`src/rtl/tinyqv_peri_pkg.sv`:
```
// Shared definitions for the TinyQV peripheral bus initiator and its load-extension helper.
package tinyqv_peri_pkg;

  localparam logic [1:0] SIZE_BYTE = 2'b00;
  localparam logic [1:0] SIZE_HALF = 2'b01;
  localparam logic [1:0] SIZE_WORD = 2'b10;
  localparam logic [1:0] IDLE_N    = 2'b11;

  localparam int PERI_WINDOW_BITS = 11;

  typedef enum logic [1:0] {
    ST_IDLE = 2'd0,
    ST_WR   = 2'd1,
    ST_RD   = 2'd2,
    ST_RESP = 2'd3
  } bus_state_e;

endpackage

```
`src/rtl/tinyqv_load_extend.sv`:
```
// Extracts the low byte/halfword of a load and zero- or sign-extends it to 32 bits.
module tinyqv_load_extend
  import tinyqv_peri_pkg::*;
(
  input  logic [31:0] data,
  input  logic [1:0]  size,
  input  logic        is_signed,
  output logic [31:0] result
);

  logic byte_sign;
  logic half_sign;

  assign byte_sign = is_signed & data[7];
  assign half_sign = is_signed & data[15];

  always_comb begin
    result = data;
    case (size)
      SIZE_BYTE: result = {{24{byte_sign}}, data[7:0]};
      SIZE_HALF: result = {{16{half_sign}}, data[15:0]};
      default:   result = data;
    endcase
  end

endmodule

```
`src/rtl/tinyqv_peri_bus_master.sv`:
```
// Single-outstanding initiator for the TinyQV peripheral bus with request checking,
// load extension and a watchdog that aborts accesses the peripheral never acknowledges.
module tinyqv_peri_bus_master
  import tinyqv_peri_pkg::*;
#(
  parameter int          TIMEOUT_CYCLES = 64,
  parameter logic [27:0] PERI_BASE      = 28'h800_0000
) (
  input  logic        clk,
  input  logic        rst_n,
  input  logic        req_valid,
  output logic        req_ready,
  input  logic [27:0] req_addr,
  input  logic        req_write,
  input  logic [1:0]  req_size,
  input  logic        req_signed,
  input  logic [31:0] req_wdata,
  output logic        rsp_valid,
  output logic [31:0] rsp_rdata,
  output logic        rsp_err,
  output logic [10:0] peri_addr,
  output logic [31:0] peri_wdata,
  output logic [1:0]  peri_write_n,
  output logic [1:0]  peri_read_n,
  input  logic [31:0] peri_rdata,
  input  logic        peri_data_ready,
  output logic        peri_read_complete
);

  localparam int CNT_W = $clog2(TIMEOUT_CYCLES);
  localparam logic [CNT_W-1:0] CNT_LAST = CNT_W'(TIMEOUT_CYCLES - 1);

  bus_state_e       state_reg, state_next;
  logic [CNT_W-1:0] cnt_reg, cnt_next;
  logic [1:0]       size_reg, size_next;
  logic             signed_reg, signed_next;

  logic [10:0] peri_addr_next;
  logic [31:0] peri_wdata_next;
  logic [1:0]  peri_write_n_next;
  logic [1:0]  peri_read_n_next;
  logic        peri_read_complete_next;
  logic        rsp_valid_next;
  logic        rsp_err_next;
  logic [31:0] rsp_rdata_next;

  logic        req_bad;
  logic [31:0] ext_data;

  tinyqv_load_extend u_extend (
    .data      (peri_rdata),
    .size      (size_reg),
    .is_signed (signed_reg),
    .result    (ext_data)
  );

  // Rejected requests never reach the peripheral bus.
  assign req_bad = (req_size == IDLE_N)
                || (req_size == SIZE_HALF && req_addr[0])
                || (req_size == SIZE_WORD && req_addr[1:0] != 2'b00)
                || (req_addr[27:PERI_WINDOW_BITS] != PERI_BASE[27:PERI_WINDOW_BITS]);

  assign req_ready = (state_reg == ST_IDLE);

  always_ff @(posedge clk) begin
    if (!rst_n) begin
      state_reg          <= ST_IDLE;
      cnt_reg            <= '0;
      size_reg           <= SIZE_BYTE;
      signed_reg         <= 1'b0;
      peri_addr          <= '0;
      peri_wdata         <= '0;
      peri_write_n       <= IDLE_N;
      peri_read_n        <= IDLE_N;
      peri_read_complete <= 1'b0;
      rsp_valid          <= 1'b0;
      rsp_err            <= 1'b0;
      rsp_rdata          <= '0;
    end else begin
      state_reg          <= state_next;
      cnt_reg            <= cnt_next;
      size_reg           <= size_next;
      signed_reg         <= signed_next;
      peri_addr          <= peri_addr_next;
      peri_wdata         <= peri_wdata_next;
      peri_write_n       <= peri_write_n_next;
      peri_read_n        <= peri_read_n_next;
      peri_read_complete <= peri_read_complete_next;
      rsp_valid          <= rsp_valid_next;
      rsp_err            <= rsp_err_next;
      rsp_rdata          <= rsp_rdata_next;
    end
  end

  always_comb begin
    state_next              = state_reg;
    cnt_next                = cnt_reg;
    size_next               = size_reg;
    signed_next             = signed_reg;
    peri_addr_next          = peri_addr;
    peri_wdata_next         = peri_wdata;
    peri_write_n_next       = peri_write_n;
    peri_read_n_next        = peri_read_n;
    peri_read_complete_next = 1'b0;
    rsp_valid_next          = 1'b0;
    rsp_err_next            = 1'b0;
    rsp_rdata_next          = '0;

    case (state_reg)
      ST_IDLE: begin
        if (req_valid) begin
          if (req_bad) begin
            state_next     = ST_RESP;
            rsp_valid_next = 1'b1;
            rsp_err_next   = 1'b1;
          end else begin
            peri_addr_next  = req_addr[PERI_WINDOW_BITS-1:0];
            peri_wdata_next = req_wdata;
            size_next       = req_size;
            signed_next     = req_signed;
            cnt_next        = '0;
            if (req_write) begin
              peri_write_n_next = req_size;
              state_next        = ST_WR;
            end else begin
              peri_read_n_next = req_size;
              state_next       = ST_RD;
            end
          end
        end
      end

      ST_WR: begin
        // Ready is checked before the expiry so a late ack still completes normally.
        if (peri_data_ready || cnt_reg == CNT_LAST) begin
          peri_write_n_next = IDLE_N;
          rsp_valid_next    = 1'b1;
          rsp_err_next      = !peri_data_ready;
          state_next        = ST_IDLE;
        end else begin
          cnt_next = cnt_reg + 1'b1;
        end
      end

      ST_RD: begin
        // Read-complete is pulsed on abort too, releasing the wrapper's held read.
        if (peri_data_ready || cnt_reg == CNT_LAST) begin
          peri_read_n_next        = IDLE_N;
          peri_read_complete_next = 1'b1;
          rsp_valid_next          = 1'b1;
          rsp_err_next            = !peri_data_ready;
          rsp_rdata_next          = peri_data_ready ? ext_data : 32'h0;
          state_next              = ST_IDLE;
        end else begin
          cnt_next = cnt_reg + 1'b1;
        end
      end

      ST_RESP: begin
        state_next = ST_IDLE;
      end

      default: begin
        state_next = ST_IDLE;
      end
    endcase
  end

endmodule

```
`config.mk`:
```
export PLATFORM = ihp-sg13g2
export DESIGN_NAME = tinyqv_peri_bus_master
export DESIGN_NICKNAME = d
export VERILOG_FILES = /design/src/rtl/tinyqv_peri_pkg.sv /design/src/rtl/tinyqv_load_extend.sv /design/src/rtl/tinyqv_peri_bus_master.sv
export SDC_FILE = /design/constraint.sdc
export NUM_CORES = 1
export LEC_CHECK = 0
export ABC_AREA = 1
export BUFFER_PORTS_ARGS = -buffer_cell sg13g2_buf_2
export CAP_MARGIN = 10
export CORE_MARGIN = 18
export CORE_UTILIZATION = 45
export CTS_CLUSTER_DIAMETER = 80
export DETAILED_ROUTE_END_ITERATION = 7
export PLACE_DENSITY = 0.73
export SYNTH_ARGS = -nofsm -noshare
export SYNTH_HDL_FRONTEND = slang
export SYNTH_SLANG_ARGS = --single-unit
```
`constraint.sdc`:
```
create_clock -name clk -period 2.99 [get_ports clk]
set_clock_uncertainty 0.2 [all_clocks]
set_input_delay 0.4485 -clock clk [delete_from_list [all_inputs] [get_ports clk]]
set_output_delay 0.4485 -clock clk [all_outputs]
set_load 0.02 [all_outputs]
```
# Yosys cells after proc, flatten, opt, wreduce, memory -nomap -nowiden
# Cells that the tools add are included.
# classes
bitwise_logic	3
add_sub_neg	1
eq_ne	17
n_mux	25
reduce_logical	21
# ops
operator	n
32-bit case mux with 2 select lines	1
2-bit 2-to-1 mux	11
6-bit 2-to-1 mux	3
17-bit inequality test (second input constant)	1
2-bit inequality test (second input constant)	6
6-bit case mux with 2 select lines	1
5-bit AND reduction	2
2-bit equality test (second input constant)	4
2-bit case mux with 2 select lines	2
4-bit AND reduction	2
2-bit nonzero test	4
6-bit by 1-bit adder with 6-bit output (second input constant)	1
2-bit by 1-bit equality test with 1-bit output (second input constant)	3
6-bit equality test (second input constant)	1
2-bit case mux with 3 select lines	1
2-bit zero test	2
1-bit logical OR	4
1-bit 2-to-1 mux	4
2-bit by 1-bit inequality test with 1-bit output (second input constant)	2
1-bit case mux with 2 select lines	2
2-bit AND reduction	2
3-bit AND reduction	1
1-bit bitwise AND	2
1-bit logical AND	2
3 further kinds	3
# word_totals
regBits	93
out_inout_bits	83
inputBits	100
word_cells	79

# Logic depth before layout (Yosys ltp)
# Gate-level depths: netlist of run 1.
# depth
depth_word	8
ltp_mapped	10
mapped_depth_nobuf	10

# Cells and area by module
# A second synthesis of run 1 with hierarchy kept.
# hier_totals
hier_cells	468
hier_area_um2	8094.0
# by_module_without_submodules
module	cells_per_inst	seq_area_each_um2	area_each_um2	n_inst
tinyqv_peri_bus_master	401	4556.0	7553.3	1
tinyqv_load_extend	67	0.0	540.7	1

# Least setup slack after synthesis of run 1
# OpenSTA, ideal clock, no wires.
# synth_path
path_kind	input-to-reg
startpoint	in req_addr[13]
endpoint	reg peri_addr[0]
required_time_ns	2.668
path_slack_ns	1.541
n_path_buf	3
cell_stages	8
t_arrival_ns	1.127
setup_time_ns	0.122
cell_sequence	nor3_1 -> nand2_1 -> nor2_2 -> nand3_1 -> buf_4 -> buf_16 -> buf_16 -> a21oi_2
# synth_between
elab_chain_len	4
# synth_lines
element	line_no	source
start: declaration	tinyqv_peri_bus_master.sv:13	input logic [27:0] req_addr,
17-bit inequality test	tinyqv_peri_bus_master.sv:61	|| (req_addr[27:PERI_WINDOW_BITS] != PERI_BASE[27:PERI_WINDOW_BITS]);
1-bit logical OR	tinyqv_peri_bus_master.sv:61	
1-bit inverter (no line)	-	
3-bit AND reduction (no line)	-	
end signal: assignment	tinyqv_peri_bus_master.sv:84	peri_addr <= peri_addr_next;
end: declaration	tinyqv_peri_bus_master.sv:21	output logic [10:0] peri_addr,
# No other way between the ends.
# A chain may end at the register's enable or synchronous reset.

# Final worst setup path of run 1
# layout_path
startpoint	in req_size[1]
endpoint	reg peri_wdata[9]
# layout_between
elab_chain_len	7
word_cells_on_any_way	10
classes_between	eq/ne: 3; bitwise: 1; reduce/logical: 6
# layout_lines
element	line_no	source
start: declaration	tinyqv_peri_bus_master.sv:15	input logic [1:0] req_size,
2-bit by 1-bit equality test with 1-bit output	tinyqv_peri_bus_master.sv:59	|| (req_size == SIZE_HALF && req_addr[0])
1-bit logical AND	tinyqv_peri_bus_master.sv:59	
1-bit logical OR	tinyqv_peri_bus_master.sv:59	
1-bit logical OR (*)	tinyqv_peri_bus_master.sv:60	|| (req_size == SIZE_WORD && req_addr[1:0] != 2'b00)
1-bit logical OR (*)	tinyqv_peri_bus_master.sv:61	
1-bit inverter (no line) (*)	-	
3-bit AND reduction (no line) (*)	-	
end signal: assignment	tinyqv_peri_bus_master.sv:85	peri_wdata <= peri_wdata_next;
end: declaration	tinyqv_peri_bus_master.sv:22	output logic [31:0] peri_wdata,
# Every way passes the cells marked *; elsewhere a longest branch is shown, timed or not.

==> out/metrics.yaml, run 1 <==
status:
  status: "finished with violations"
  violations: "fanout limit"
clock_tree:
  ctsResizeCount: 0
  cts_hold_buf: 0
  htreeDepth: 4
  cts.clk_slew.worst_paths_ps: 40
  post-cts-setup-buffers: 0
  cts_made_buffers: 17
  cts_root_buffer: "buf_4"
  cts_tree: "done"
  clk_latency_ps: 330
  clkSinkCount: 93
  ctsLongestPathBuffers: 2
global_routing:
  grt_usage: 0.0796
  overflow: 0
  grt_pass1_wl_microns: 25500
  grt_pass1_vias: 3862
  antenna_found_initial: 0
  grt_max_degree: 17
pwr:
  p_leak_nw: 462
  p_comb_frac: 0.063
  power.share.sequential: 0.663
  netSwitchingPower_uw: 402
  power_frac_clock: 0.275
  p_int_mw: 2.17
  vdd_ir_drop_max_uv: 3470
  power.density_nw_per_um2: 250
  fin_total_pwr_mw: 2.57
  p_sw_frac: 0.156
drt:
  dr.pass1.iters: 4
  dr_total_vias: 3560
  dr_wl_metal4_microns: 60
  drt.antenna.violating_nets: 0
  wirelength_microns: 16300
  via_per_inst: 4.77
  drt_iter0_drc: 212
  wl_metal3_microns: 7450
  wl_per_cell_microns: 21.8
  drc_errors: 0
  wl_metal2_microns: 8740
finish:
  final_cells: 746
  reg_top3: "peri_wdata x32, rsp_rdata x32, peri_addr x11"
  area_growth_pct: 32.5
  diodes: 0
  drive_above_1_share: 0.326
  nets: 845
run:
  maxCapViolCount: 0
hold_path:
  min_path_type: "in2reg"
worst_setup_path:
  critPathSlowestCell: "nand3_1"
  critPathMostFrequentCell: "buf_1"
  critical_path_arrival_ps: 1760
  critPathLaunchType: "input pin"
  crit_type: "in2reg"
  critPathCaptureType: "flop"
  cpPeakStageDelay_ps: 260
  worstPathCellList: "buf_2, nor2_1, nor2_1, nor3_2, nand3_1, buf_1, buf_1, buf_1, o21ai_1, a21oi_1"
  worstPathRequired_ps: 2990
  cp_max_fo: 8
placement:
  dp_cells: 726
  gp_congestion: 0.594
  io_buffers: 182
  dpl.hpwl_microns: 13700
floorplanning:
  die_area_sq_um: 28100
  rows: 34
  initial_core_util: 0.462
  die_y_microns: 167
  die_x_microns: 167
  design.portCount: 183
  core_area_sq_um: 16800
  tapCellCount: 0
timing:
  maxSlewHeadroom: 0.902
  grt_setup_unrepaired: "false"
  hold_viol: 0
  fmax_ghz: 0.570
  tightest_slew_ps: 246
  slew_violations: 0
  drv_fanout: 1
  finalCritPeriodShare: 0.586
  post-route-min-period_ps: 1750
  setup_viol: 0
  setup_tns_ps: 0
synth:
  synth_area_per_cell_sq_um: 17.6
  yosys-top-cells-area: "dfrbpq_1, o21ai_1, a21oi_1, a21oi_2, inv_1"
  ys_ff_latch: 93
  synth_flop_cell: "dfrbpq_1"
  yosysWarnings: 1
  synth_top_area_cell: "dfrbpq_1"
  synth.top_cells.by_count: "dfrbpq_1, inv_1, o21ai_1, a21oi_1, nand2_1"
  synth_most_common_cell: "dfrbpq_1"
  synth_cell_types: 25
  synth_top_area_share: 0.586
  ys_seq_area_frac: 0.586
  synth_cells: 442
  synth.cell_area_sq_um: 7780
-- cell usage in the layout (no fill, tap or decap), drive strengths merged --
| master | synthesis | routed |
|---|---|---|
| dfrbpq | 93 | 93 |
| nor3 | 4 | 4 |
| a21oi | 81 | 81 |
| inv | 65 | 68 |
| buf | 25 | 234 |
| tiehi | 1 | 93 |
| o21ai | 53 | 53 |
| nand3 | 19 | 19 |
| nand2b | 2 | 2 |
| or2 | 1 | 1 |
| a22oi | 1 | 1 |
| and2 | 1 | 1 |
| nand2 | 48 | 48 |
| nor2 | 37 | 37 |
| nor2b | 11 | 11 |
-- critical path, delay by kind of cell --
family	cells	cell delay, ps
simple gates	4	570
compound gates	2	160
buf+inv	4	580
-- power groups by stage --
stage	combinational [mW]	clock [mW]	sequential (mW)
after floorplan	0.0774	0	1.73
after global placement	0.156	0	1.72
after detailed placement	0.159	0	1.72
after CTS	0.160	0.731	1.71
after global routing	0.180	0.777	1.71
final	0.161	0.707	1.71
-- layer usage --
metal,share of wire,track usage,vias up
Metal5,0,0,-
Metal4,0.0037,0,0
Metal3,0.46,0.130,22
Metal2,0.54,0.197,1528
Metal1,-,-,2010
-- path summary, 6_finish.rpt --
path / depth (start not counted) / from / to / slack, ps
setup / recovery: 10 / req_size[1] / peri_wdata[9]$_SDFFE_PN0P_ / 1240
hold / removal: 2 / peri_rdata[6] / rsp_rdata[6]$_SDFF_PN0_ / 60
setup reg to reg: 9 / state_reg[1]$_SDFFE_PN0P_ / peri_wdata[9]$_SDFFE_PN0P_ / 1350
hold reg to reg: 2 / peri_wdata[12]$_SDFFE_PN0P_ / peri_wdata[12]$_SDFFE_PN0P_ / 90
-- final cells by class --
cell class | count | area, sq um
multi-input cells | 258 | 2400
repair buffers | 217 | 1910
clock buffers | 17 | 392
tie cells | 93 | 675
fillers | 922 | 6540
clock inverters | 3 | 16.3
flip-flops and latches | 93 | 4560
inverters | 65 | 361
-- per-stage QoR --
stage	util	instance area, sq um	setup slack (ps)	hold WS [ps]
after detailed placement	0.588	9900	846	80.9
after global placement	0.588	9900	946	75.0
after floorplan	-	8450	1540	73.6
after global routing	0.612	10300	1050	25.7
final	0.612	10300	1240	63.0
after CTS	0.612	10300	1190	50.7
-- cells by family (layout without fill, tap and decap cells) --
| logic type | after synthesis | after routing | share of synthesized area |
|---|---|---|---|
| buffers and inverters | 90 | 302 | 0.105 |
| other | 1 | 93 | 0.000933 |
| AND/OR/NAND/NOR | 123 | 123 | 0.130 |
| flip-flops | 93 | 93 | 0.586 |
| AO/OA/AOI/OAI | 135 | 135 | 0.179 |
No activity file was read; power rests on OpenSTA's default activity.
==> run 2: changes to the inputs <==
clock period = 1.8 ns   (was 2.99 ns; I/O delays follow)
==> run 2 against run 1 <==
- the flow still finishes with violations (fanout limit)
- first-iteration DRC count shrank 13%
- core utilization grew 8.3 points
- sequential share of layout area shrank 5.3 points
- worst hold slack lost 47 ps
- cell count grew 12%
- register-to-register slack lost 900 ps
- combinational power grew 140%
- die area is the same
- critical endpoint is now size_reg[0]$_SDFFE_PN0P_
==> out/metrics.yaml, run 2 (same netlist as run 1, synthesis figures left out) <==
status:
  status: "finished with violations"
  violations: "fanout limit"
timing:
  fmax_ghz: 0.601
  finalCritPeriodShare: 0.925
  slew_violations: 0  # unchanged
  setup_viol: 0  # unchanged
  worst_slack_ps: 135  # -1100 ps
  post-route-min-period_ps: 1660
  hold_viol: 0  # unchanged
  drv_fanout: 1  # unchanged
  tightest_slew_ps: 297  # +51.5 ps
  maxSlewHeadroom: 0.881  # -0.0205
  holdWs_ps: 16.5  # -46.5 ps
pwr:
  p_int_mw: 3.70  # +70%
  power.share.sequential: 0.646  # -0.017
  netSwitchingPower_uw: 683  # +70%
  p_leak_nw: 411  # -11%
  p_comb_frac: 0.087  # +0.024
  power_frac_clock: 0.267  # -0.008
  vdd_ir_drop_max_uv: 4180  # +20%
  p_sw_frac: 0.156  # -0.000295
  power.density_nw_per_um2: 375  # +50%
clock_tree:
  cts.clk_slew.worst_paths_ps: 30  # about the same
  cts_tree: "done"
  clk_latency_ps: 330  # about the same
  ctsLongestPathBuffers: 2  # unchanged
  cts_root_buffer: "buf_4"
  cts_made_buffers: 17  # unchanged
  htreeDepth: 4  # unchanged
  clkSinkCount: 93  # unchanged
finish:
  seqCellArea_sq_um: 4560  # unchanged
  utilization: 0.695  # +0.0826
  reg_top3: "peri_wdata x32, rsp_rdata x32, peri_addr x11"
  layout_commonest_cell: "buf_2"
  fillers: 795  # -14%
  area_growth_pct: 50.3
  final_cells: 836  # +12%
  drive_above_1_share: 0.301  # -0.0243
  nets: 935  # +11%
  diodes: 0  # unchanged
  final_cell_mix: "buf_2, dfrbpq_1, tiehi"
  multi_input_area_sq_um: 2400  # unchanged
drt:
  dr.pass1.iters: 4  # unchanged
  dr_total_vias: 3981  # +12%
  wirelength_microns: 18800  # +16%
  drt.antenna.violating_nets: 0  # unchanged
  via_per_inst: 4.76  # -0.21%
  drt_iter0_drc: 185  # -13%
  drc_errors: 0  # unchanged
  wl_per_cell_microns: 22.5  # +3.1%
floorplanning:
  core_area_sq_um: 16800  # unchanged
  die_x_microns: 167  # unchanged
  die_y_microns: 167  # unchanged
  tapCellCount: 0  # unchanged
  initial_core_util: 0.462  # unchanged
  die_area_sq_um: 28100  # unchanged
  rows: 34  # unchanged
  design.portCount: 183  # unchanged
placement:
  gp_congestion: 0.590  # -0.79%
  pre_cts_ws_ps: 89.9  # -756 ps
  dpl.hpwl_microns: 13700  # about the same
  dp_cells: 735  # +1.2%
  io_buffers: 182  # unchanged
global_routing:
  grt_pass1_wl_microns: 28400  # +11%
  antenna_found_initial: 0  # unchanged
  grt_usage: 0.0899  # +0.0103
  grt_max_degree: 17  # unchanged
  overflow: 0  # unchanged
  grt_pass1_vias: 4194  # +8.6%
worst_setup_path:
  cp_top_family: "buffers and inverters"
  worstPathRequired_ps: 1810  # -1180 ps
  crit_type: "in2reg"
  cp_max_fo: 7  # -1
  critPathMostFrequentCell: "buf_2"
  critPathSlowestCell: "dlygate4sd3_1"
  worstPathCellList: "dlygate4sd3_1, buf_2, nor2_1, nor2_1, nor3_2, nand3_1, buf_2, buf_2, o21ai_1, a21oi_2"
  critPathCaptureType: "flop"
  critPathLaunchType: "input pin"
  path_buf_inv: 4  # unchanged
  critical_path_arrival_ps: 1670  # -90 ps
  cpPeakStageDelay_ps: 370  # +110 ps
hold_path:
  min_path_type: "in2reg"
run:
  maxCapViolCount: 0  # unchanged
run 2: cell types whose count changed in the layout (fill, tap and decap cells not counted):
cell           change
buf_4              +1
buf_2              +8
dlygate4sd3_1     +79
buf_1              +2
run 2: final cells by class:
type,instances,share of cell area
multi-input cells,258,0.205
flip-flops and latches,93,0.389
inverters,65,0.0309
repair buffers,307,0.282
clock inverters,3,0.00140
clock buffers,17,0.0335
tie cells,93,0.0577
run 2: per-stage QoR:
| stage | TNS, ps | total power [mW] | area [sq um] |
|---|---|---|---|
| floorplan | 0 | 3.00 | 8450 |
| global placement | 0 | 3.12 | 9970 |
| detailed placement | 0 | 3.13 | 9970 |
| CTS | 0 | 4.41 | 11700 |
| global route | -6.42 | 4.53 | 11700 |
| finish | 0 | 4.38 | 11700 |
run 2: power by group through the flow:
stage	Combinational, mW	Clock [mW]	Sequential, mW
floorplan	0.128	0	2.87
global placement	0.260	0	2.86
detailed placement	0.263	0	2.86
CTS	0.371	1.20	2.83
global route	0.415	1.28	2.83
finish	0.381	1.17	2.83
run 2: tightest hold or removal path: cells and delay by family:
family	cells	cell delay [ps]
buffers and inverters	1	70
AOI/OAI and AO/OA	2	140
run 2: per-layer routing:
layer	global-route usage	wire length [microns]	share of wire	up-vias
Metal5	0	20	0.0011	-
Metal4	0.00212	362	0.019	2
Metal3	0.141	8070	0.43	65
Metal2	0.227	10300	0.55	1721
Metal1	-	-	-	2193
run 2: final timing paths:
path	from	end	slack, ps	depth (start not counted)
min	req_size[0]	size_reg[0]$_SDFFE_PN0P_	20	3
max	req_addr[0]	size_reg[0]$_SDFFE_PN0P_	140	10
max reg2reg	cnt_reg[0]$_SDFFE_PN0P_	cnt_reg[1]$_SDFFE_PN0P_	450	9
min reg2reg	peri_wdata[8]$_SDFFE_PN0P_	peri_wdata[8]$_SDFFE_PN0P_	90	2
run 2: timing repair:
action / CTS / global route
gates resized for setup: 0 / 7
hold endpoints to repair: 80 / 0
hold buffers: 79 / 0
setup endpoints to repair: 0 / 36
setup buffers: 0 / 2
